File: config.mk
export PLATFORM = ihp-sg13g2
export DESIGN_NAME = switch_bank
export DESIGN_NICKNAME = d
export VERILOG_FILES = /design/src/rtl/switch_pkg.sv /design/src/rtl/switch_chan.sv /design/src/rtl/switch_bank.sv
export SDC_FILE = /design/constraint.sdc
export NUM_CORES = 1
export LEC_CHECK = 0
export BUFFER_PORTS_ARGS = -buffer_cell sg13g2_buf_2
export CORE_ASPECT_RATIO = 0.6
export CORE_UTILIZATION = 50
export CTS_CLUSTER_SIZE = 7
export DETAILED_ROUTE_END_ITERATION = 10
export GPL_TIMING_DRIVEN = 0
export HOLD_SLACK_MARGIN = 0.02
export PLACE_DENSITY = 0.83
export SLEW_MARGIN = 20
export SYNTH_ARGS = -nofsm -noshare
export SYNTH_HDL_FRONTEND = slang
export SYNTH_HIERARCHICAL = 1
export SYNTH_SLANG_ARGS = --single-unit
File: constraint.sdc
create_clock -name clk -period 0.8 [get_ports clk]
set_input_delay 0.16 -clock clk [delete_from_list [all_inputs] [get_ports clk]]
set_output_delay 0.16 -clock clk [all_outputs]
set_load 0.02 [all_outputs]
File: src/rtl/switch_pkg.sv
// Shared defaults and the counter-width helper for the switch debouncer bank.
package switch_pkg;

  localparam int NUM_CH_DEF     = 8;
  localparam int STABLE_CNT_DEF = 3;

  // ceil(log2(stable_cnt)) with a floor of 1 bit; valid for stable_cnt 2..255
  function automatic int cnt_width(input int stable_cnt);
    int w;
    w = 1;
    for (int i = 1; i < 9; i++)
      if ((1 << i) < stable_cnt) w = i + 1;
    return w;
  endfunction

endpackage

File: src/rtl/switch_chan.sv
// Single debounce channel: disagreement counter, debounced state and edge pulses.
module switch_chan
  import switch_pkg::*;
#(
  parameter int STABLE_CNT = STABLE_CNT_DEF
) (
  input  logic clk,
  input  logic rst,
  input  logic tick,
  input  logic sample,
  output logic state,
  output logic rise,
  output logic fall
);

  localparam int              CW      = cnt_width(STABLE_CNT);
  localparam logic [CW-1:0]   CNT_MAX = CW'(STABLE_CNT - 1);

  logic [CW-1:0] cnt;

  always_ff @(posedge clk) begin
    if (rst) begin
      state <= 1'b0;
      cnt   <= '0;
      rise  <= 1'b0;
      fall  <= 1'b0;
    end else begin
      rise <= 1'b0;
      fall <= 1'b0;
      if (tick) begin
        if (sample == state) begin
          cnt <= '0;
        end else if (cnt == CNT_MAX) begin
          // the STABLE_CNT-th consecutive disagreeing tick commits the change
          state <= ~state;
          cnt   <= '0;
          rise  <= ~state;
          fall  <= state;
        end else begin
          cnt <= cnt + CW'(1);
        end
      end
    end
  end

endmodule

File: src/rtl/switch_bank.sv
// Bank of NUM_CH independent switch debouncers sharing one sample tick.
// Define SWITCH_BANK_SYNC_EN to insert a two-flop synchroniser on every switch input.
module switch_bank
  import switch_pkg::*;
#(
  parameter int NUM_CH     = NUM_CH_DEF,
  parameter int STABLE_CNT = STABLE_CNT_DEF
) (
  input  logic              clk,
  input  logic              rst,
  input  logic              debounce_clk,
  input  logic [NUM_CH-1:0] switch,
  output logic [NUM_CH-1:0] state,
  output logic [NUM_CH-1:0] rise,
  output logic [NUM_CH-1:0] fall
);

  logic [NUM_CH-1:0] sample;

`ifdef SWITCH_BANK_SYNC_EN
  logic [NUM_CH-1:0] sync_p0;
  logic [NUM_CH-1:0] sync_p1;

  // synchroniser runs every clk, independent of the sample tick
  always_ff @(posedge clk) begin
    if (rst) begin
      sync_p0 <= '0;
      sync_p1 <= '0;
    end else begin
      sync_p0 <= switch;
      sync_p1 <= sync_p0;
    end
  end

  assign sample = sync_p1;
`else
  assign sample = switch;
`endif

  for (genvar g = 0; g < NUM_CH; g++) begin : g_chan
    switch_chan #(
      .STABLE_CNT(STABLE_CNT)
    ) u_chan (
      .clk   (clk),
      .rst   (rst),
      .tick  (debounce_clk),
      .sample(sample[g]),
      .state (state[g]),
      .rise  (rise[g]),
      .fall  (fall[g])
    );
  end

endmodule

Word level (Yosys, flattened, before mapping)
Index checks and enable logic that the tools add are counted.

operators by class
  add/subtract/negate cells = 8
  $lt $le $gt $ge = 0
  bitwise logic cells = 25
  shift operators = 0
  multipliers = 0
  div/mod/pow operators = 0
  mux-type cells = 16
  reductions and logical operators = 16
  eq/ne operators = 16

operators with widths
  kind                                         number
  2-to-1 mux 2 bit                             16
  OR reduction 4 bit                           8
  inverter 1 bit                               25
  AND reduction 3 bit                          8
  adder 2 x 1 -> 2 bit, second input constant  8
  == test 2 bit, second input constant         8
  == test 1 bit                                8

storage, ports and cells
  output and inout port bits = 24
  bits of input ports = 11
  word-level logic and storage cells = 113
  memories kept = 0
  memory bits (writable) = 0
  memory bits (read-only) = 0
  latch bits = 0
  register bits = 40

Logic depth before layout (Yosys ltp)
Gate-level depths: netlist of the first run.

  depth after elaboration = 3
  gate-level depth with buffers = 3
  depth with buffers taken out = 3

By module
Netlist of the first run, hierarchy kept.

modules (own cells, without submodules)
  module       area each (um2)  seq. area each (um2)  times used  cells each
  switch_chan  411.9            244.9                 8           22

Least setup slack after synthesis of the first run
OpenSTA, ideal clock, no wires.

  path type = register -> register
  start point = register g_chan[0].u_chan.state
  end point = register g_chan[0].u_chan.cnt[1]
  period minus slack after synthesis = 680 ps
  arrival time = 553 ps
  cell stages (with the launch flop) = 4
  setup slack = 120 ps
  cell sequence = dfrbpq_1 -> xor2_1 -> nand4_1 -> o21ai_1

on the way
  word-level cells in the longest chain between the ends = 2

RTL lines
  element                   RTL line           RTL
  start: declaration        switch_chan.sv:11  output logic state,
  start signal: assignment  switch_chan.sv:35  state <= ~state;
  == test 1 bit             switch_chan.sv:31  if (sample == state) begin
  2-to-1 mux 2 bit          switch_chan.sv:31
  end signal: assignment    switch_chan.sv:40  cnt <= cnt + CW'(1);
  end: declaration          switch_chan.sv:19  logic [CW-1:0] cnt;

No other way between the ends.
A chain may end at the register's enable or synchronous reset.

Worst setup path after layout of the first run
  start point = register g_chan[2].u_chan.state
  end point = output port state[2]

RTL lines
  element                   RTL line           RTL
  start: declaration        switch_chan.sv:11
  start signal: assignment  switch_chan.sv:35
  end: declaration          switch_bank.sv:13  output logic [NUM_CH-1:0] state,

No word-level cell between the ends.

==> results.py, run 1 <==
metrics = {
    "critical_path": {
        "cp.arrival_ps": 580,
        "slowest_stage": "dfrbpq_1",
        "r2r_cells": 3,
        "path_class": "flip-flop to output port",
        "worstPathMaxFanout": 4,
        "cp_num_cells": 1,
        "endpoint_kind": "output port",
        "cp_top_family": "flip-flops",
        "cp_num_buf_inv": 1,
        "critPathMaxStageDelay_ps": 230,
        "worstPathCellList": "buf_2",
        "required_ps": 640,
        "start_kind": "flip-flop",
    },
    "sta": {
        "final.min_clock_period_ps": 739,
        "finalCritPeriodShare_pct": 92.4,
        "slew_headroom_pct": 93.4,
        "hold_ws_ps": 76.8,
        "worst_pin_slew_ps": 166,
        "worst_slack_ps": 61.1,
        "finalSetupViolCount": 0,
        "drv_fanout": 0,
        "fin_skew_ps": 1.81,
        "hold_viol_final": 0,
        "max_freq_ghz": 1.35,
        "rsz0062_at_grt": "no",
        "finalMaxSlewViolations": 0,
    },
    "die": {
        "core_area_mm2": 0.00630,
        "ios": 35,
        "start_util_pct": 52.3,
        "tap_cells": 0,
        "fp.dieH_um": 97.9,
        "core.rowCount": 16,
        "die_w_um": 140,
        "die_area_mm2": 0.0137,
    },
    "placed_design": {
        "hpwl_um": 4080,
        "place_ws_ps": -265,
        "gp_congestion": 0.486,
        "io_buffers": 34,
        "place_area_mm2": 0.00394,
    },
    "finish": {
        "fin_nets": 280,
        "final_cell_area_mm2": 0.00410,
        "multi_input_area_mm2": 0.00115,
        "final_layout_size_suffix_gt1_share_pct": 21.7,
        "syn_to_final_growth_pct": 24.4,
        "fillerInstances": 335,
        "regArea_mm2": 0.00196,
        "antenna_cells": 0,
    },
    "global_routing": {
        "grt_max_degree": 9,
        "grt_pass1_wl_um": 8250,
        "grtUsageTotal_pct": 5.56,
        "antenna_found_initial": 0,
        "grt_pass1_vias": 1418,
        "grt_overflow": 0,
    },
    "logic_synthesis": {
        "synth_area_leaders": "dfrbpq_1 59%, nand4_1 5.3%, nor4_1 5.3%",
        "synth_top_cell_area_share_pct": 59.5,
        "synth.largest_area_cell": "dfrbpq_1",
        "synthesis.instances": 176,
        "post-synth-top-count-cell": "dfrbpq_1",
        "synth_seq_cells": 40,
        "synth_warnings": 11,
        "ys.flop_type": "dfrbpq_1",
        "syn_area_per_cell_um2": 18.7,
        "ys_seq_area_share_pct": 59.5,
        "ys_types": 13,
        "mappedNetlistArea_mm2": 0.00329,
        "netlist_top_cells_count": "40 x dfrbpq_1, 24 x inv_1, 16 x nand2b_1, 16 x nand4_1, 16 x nor4_1",
    },
    "route": {
        "ant_nets": 0,
        "drc": 0,
        "vias": 1399,
        "drtIter0Drc": 66,
        "firstDrtPassIters": 4,
        "finalWirelength_um": 5090,
        "metal3_length_um": 2220,
        "wl_metal2_um": 2770,
        "metal4_length_um": 101,
        "wl_per_cell_um": 19.1,
        "vias_per_cell": 5.24,
    },
    "job": {
        "max-cap-violations": 0,
    },
    "clock_tree": {
        "ctsHoldBuffers": 0,
        "worstSkewPairLatency_ps": 220,
        "numCtsBuffers": 9,
        "tritoncts": "built",
        "cts.clk_slew.worst_paths_ps": 40,
        "ctsRootBufferMaster": "buf_4",
        "htreeDepth": 3,
        "cts_buffer_depth": 2,
        "cts.sinks": 40,
    },
    "power_and_ir_drop": {
        "finalPower_mw": 3.77,
        "power.leakage_nw": 153,
        "power_density_mw_per_mm2": 918,
        "ir_drop_uv": 8320,
    },
    "worst_hold_path": {
        "min_path_cells": 2,
        "hp-class": "primary input to flip-flop",
    },
    "outcome": {
        "status": "completed",
    },
}
worst reg2reg max path, stage delays in order, from the launching register on:
cell and delay (ps):
dfrbpq_1 230, xor2_1 170, nand4_1 150, o21ai_1 60
repair_timing:
item | in CTS | in global routing
setup endpoints to repair | 4 | 10
endpoints found under the hold margin | 0 | 0
setup buffers | 0 | 1
pin swaps | 0 | 2
resized for setup | 4 | 4
placed cells by master (no fill, tap or decap):
cell / Yosys / routed
inv_1: 24 / 24
dfrbpq_1: 40 / 40
nor2_2: 8 / 8
buf_4: 0 / 10
nand2b_1: 16 / 16
mux2_1: 8 / 8
nor2_1: 8 / 8
nor3_1: 8 / 8
tiehi: 8 / 40
o21ai_1: 8 / 8
buf_2: 0 / 40
xor2_1: 8 / 8
nor4_1: 16 / 16
nand4_1: 16 / 16
nand3b_1: 8 / 8
buf_1: 0 / 9
area by class of cell:
type / instances / share of cell area (%)
Clock buffer: 9 / 3.19
Inverter: 24 / 3.19
Multi-Input combinational cell: 104 / 28.0
Sequential cell: 40 / 47.8
Tie cell: 40 / 7.08
Timing Repair Buffer: 50 / 10.8
cells by family (layout without fill, tap and decap cells):
family          after synthesis  count (layout)  share of synthesized area (%)
flops                        40              40                           59.5
mux                           8               8                           4.41
xor+xnor                      8               8                           3.52
compound gates                8               8                           2.20
buf+inv                      24              83                           3.96
other cells                   8              40                           1.76
simple gates                 80              80                           24.7
report_power, final:
group	switching (mW)	internal (mW)	total [mW]
Sequential	0.0163	2.75	2.76
Combinational	0.120	0.0761	0.196
Clock	0.394	0.411	0.805
worst paths after layout:
kind / from / end / slack (ps)
worst max-delay path: g_chan[2].u_chan/state$_SDFFE_PP0P_ / state[2] / 60
worst min register to register: g_chan[6].u_chan/cnt[0]$_SDFFE_PP0P_ / g_chan[6].u_chan/cnt[1]$_SDFFE_PP0P_ / 300
worst max register to register: g_chan[2].u_chan/state$_SDFFE_PP0P_ / g_chan[2].u_chan/cnt[1]$_SDFFE_PP0P_ / 70
worst min-delay path: switch[7] / g_chan[7].u_chan/fall$_SDFF_PP0_ / 80
stage by stage:
stage	util, %	cells	setup TNS, ps
floorplan	-	208	0
global placement	60.9	242	-6810
detailed placement	62.6	257	-6440
CTS	64.8	266	0
global route	65.1	267	0
finish	65.1	267	0
metal layers:
| layer | share of wire [%] | global-route usage (%) | up-vias |
|---|---|---|---|
| Metal3 | 44 | 8.86 | 22 |
| Metal1 | - | - | 782 |
| Metal4 | 2.0 | 0 | 0 |
| Metal2 | 54 | 14.1 | 595 |
| Metal5 | 0 | 0 | - |
flip-flops by register name, indices dropped and copies added, names as in the netlist:
register / count
g_chan.u_chan/cnt: 16
g_chan.u_chan/fall: 8
g_chan.u_chan/state: 8
g_chan.u_chan/rise: 8
(Power assumes the default switching activity.)
==> run 2, diff against run 1 <==
--- a/config.mk
+++ b/config.mk
@@ -13,6 +13,7 @@
 export GPL_TIMING_DRIVEN = 0
 export HOLD_SLACK_MARGIN = 0.02
 export PLACE_DENSITY = 0.83
+export RECOVER_POWER = 25
 export SLEW_MARGIN = 20
 export SYNTH_ARGS = -nofsm -noshare
 export SYNTH_HDL_FRONTEND = slang
==> run 2 against run 1 <==
Compared with the run above:
- core utilization down 0.35 points
- non-clock buffer count unchanged
- sequential power about the same
- total power about the same
- routed wire length down 0.43%
- global-route usage unchanged
- first-iteration DRC count up 7.6%
- combinational power about the same
- final area down 0.53%
- critical path type unchanged
- largest cell class unchanged
==> results.py, run 2 (synthesized netlist as in run 1, its figures left out) <==
metrics = {
    "route": {
        "drc": 0,
        "firstDrtPassIters": 4,
        "finalWirelength_um": 5070,
        "wl_metal2_um": 2760,
        "ant_nets": 0,
        "metal3_length_um": 2200,
        "drtIter0Drc": 71,
        "vias_per_cell": 5.21,
        "vias": 1391,
        "wl_per_cell_um": 19.0,
        "metal4_length_um": 110,
    },
    "critical_path": {
        "worstPathCellList": "buf_2",
        "cp.arrival_ps": 580,
        "slowest_stage": "dfrbpq_1",
        "worstPathMaxFanout": 4,
        "critPathMaxStageDelay_ps": 230,
        "start_kind": "flip-flop",
        "required_ps": 640,
        "path_class": "flip-flop to output port",
        "r2r_slack_ps": 70,
        "cp_top_family": "flip-flops",
        "cp_num_buf_inv": 1,
        "endpoint_kind": "output port",
    },
    "global_routing": {
        "grt_pass1_vias": 1418,
        "grtUsageTotal_pct": 5.56,
        "grt_pass1_wl_um": 8250,
        "antenna_found_initial": 0,
        "grt_max_degree": 9,
        "grt_overflow": 0,
    },
    "clock_tree": {
        "ctsHoldBuffers": 0,
        "cts_buffer_depth": 2,
        "cts.sinks": 40,
        "ctsRootBufferMaster": "buf_4",
        "tritoncts": "built",
        "cts.clk_slew.worst_paths_ps": 40,
        "numCtsBuffers": 9,
        "worstSkewPairLatency_ps": 220,
        "htreeDepth": 3,
    },
    "outcome": {
        "status": "completed",
    },
    "job": {
        "max-cap-violations": 0,
    },
    "power_and_ir_drop": {
        "clockPowerShare_pct": 21.4,
        "seq_power_share_pct": 73.4,
        "power_density_mw_per_mm2": 923,
        "switching_share_pct": 14.1,
        "power.leakage_nw": 153,
        "internal_power_mw": 3.23,
        "p_comb_share_pct": 5.2,
        "ir_drop_uv": 5700,
        "switching_power_mw": 0.530,
    },
    "die": {
        "core.rowCount": 16,
        "ios": 35,
        "die_w_um": 140,
        "tap_cells": 0,
        "core_area_mm2": 0.00630,
        "start_util_pct": 52.3,
        "fp.dieH_um": 97.9,
        "die_area_mm2": 0.0137,
    },
    "finish": {
        "antenna_cells": 0,
        "fillerInstances": 339,
        "syn_to_final_growth_pct": 23.8,
        "largest_reg_flops": 16,
        "final_layout_size_suffix_gt1_share_pct": 17.2,
        "layout.cells.most_common_list": "40 x dfrbpq_1, 40 x tiehi, 28 x buf_2, 24 x inv_1, 21 x buf_1",
        "fin_nets": 280,
        "postLayoutCoreUtil_pct": 64.7,
        "regMostFlops": "g_chan.u_chan/cnt",
    },
    "placed_design": {
        "gp_congestion": 0.486,
        "place_ws_ps": -265,
        "io_buffers": 34,
        "hpwl_um": 4080,
    },
    "sta": {
        "worst_pin_slew_ps": 166,
        "worst_slack_ps": 64.2,
        "slew_headroom_pct": 93.4,
        "finalMaxSlewViolations": 0,
        "final.min_clock_period_ps": 736,
        "max_freq_ghz": 1.36,
        "finalSetupViolCount": 0,
        "finalCritPeriodShare_pct": 92.0,
        "hold_viol_final": 0,
        "rsz0062_at_grt": "no",
        "drv_fanout": 0,
        "fin_skew_ps": 1.81,
    },
    "worst_hold_path": {
        "hp-class": "primary input to flip-flop",
    },
}
## run 2: cell types whose count changed in the layout (fill, tap and decap cells not counted)
cell,previous run,this run
buf_1,9,21
buf_2,40,28
## run 2: per-stage QoR
stage | std cells | TNS, ps | area, um2 | total power [mW] | hold WS, ps
floorplan | 208 | 0 | 3530 | 2.89 | 214
global placement | 242 | -6810 | 3840 | 2.96 | 288
detailed placement | 257 | -6440 | 3940 | 2.98 | 287
CTS | 266 | 0 | 4080 | 3.79 | 65.9
global route | 267 | 0 | 4080 | 3.91 | 53.1
finish | 267 | 0 | 4080 | 3.76 | 76.8
## run 2: final timing paths
| path | startpoint | endpoint | depth (start not counted) |
|---|---|---|---|
| setup / recovery | g_chan[2].u_chan/state$_SDFFE_PP0P_ | state[2] | 1 |
| hold reg to reg | g_chan[6].u_chan/cnt[0]$_SDFFE_PP0P_ | g_chan[6].u_chan/cnt[1]$_SDFFE_PP0P_ | 2 |
| hold / removal | switch[7] | g_chan[7].u_chan/fall$_SDFF_PP0_ | 2 |
| setup reg to reg | g_chan[2].u_chan/state$_SDFFE_PP0P_ | g_chan[2].u_chan/cnt[1]$_SDFFE_PP0P_ | 3 |
## run 2: routing by layer
| metal | part of all wire [%] | track usage (%) |
|---|---|---|
| Metal3 | 43 | 8.86 |
| Metal4 | 2.2 | 0 |
| Metal2 | 54 | 14.1 |
| Metal5 | 0 | 0 |
## run 2: layout make-up
cell class              count  area [um2]  share of cell area (%)
repair buffers             50         421                    10.3
clock buffers               9         131                    3.20
tie cells                  40         290                    7.12
multi-input cells         104        1150                    28.1
inverters                  24         131                    3.20
flip-flops and latches     40        1960                    48.0
## run 2: what timing repair did
action	CTS	global route
hold endpoints to repair	0	0
setup buffers	0	1
gates resized for setup	4	4
cloned	0	0
pin swaps	0	2
setup endpoints to repair	4	10
## run 2: power groups by stage
stage                     clock (mW)  sequential, mW  combinational, mW
after global placement             0            2.79              0.163
final                          0.805            2.76              0.196
after global routing           0.922            2.76              0.220
after detailed placement           0            2.79              0.186
after floorplan                    0            2.79             0.0935
after CTS                      0.842            2.76              0.189
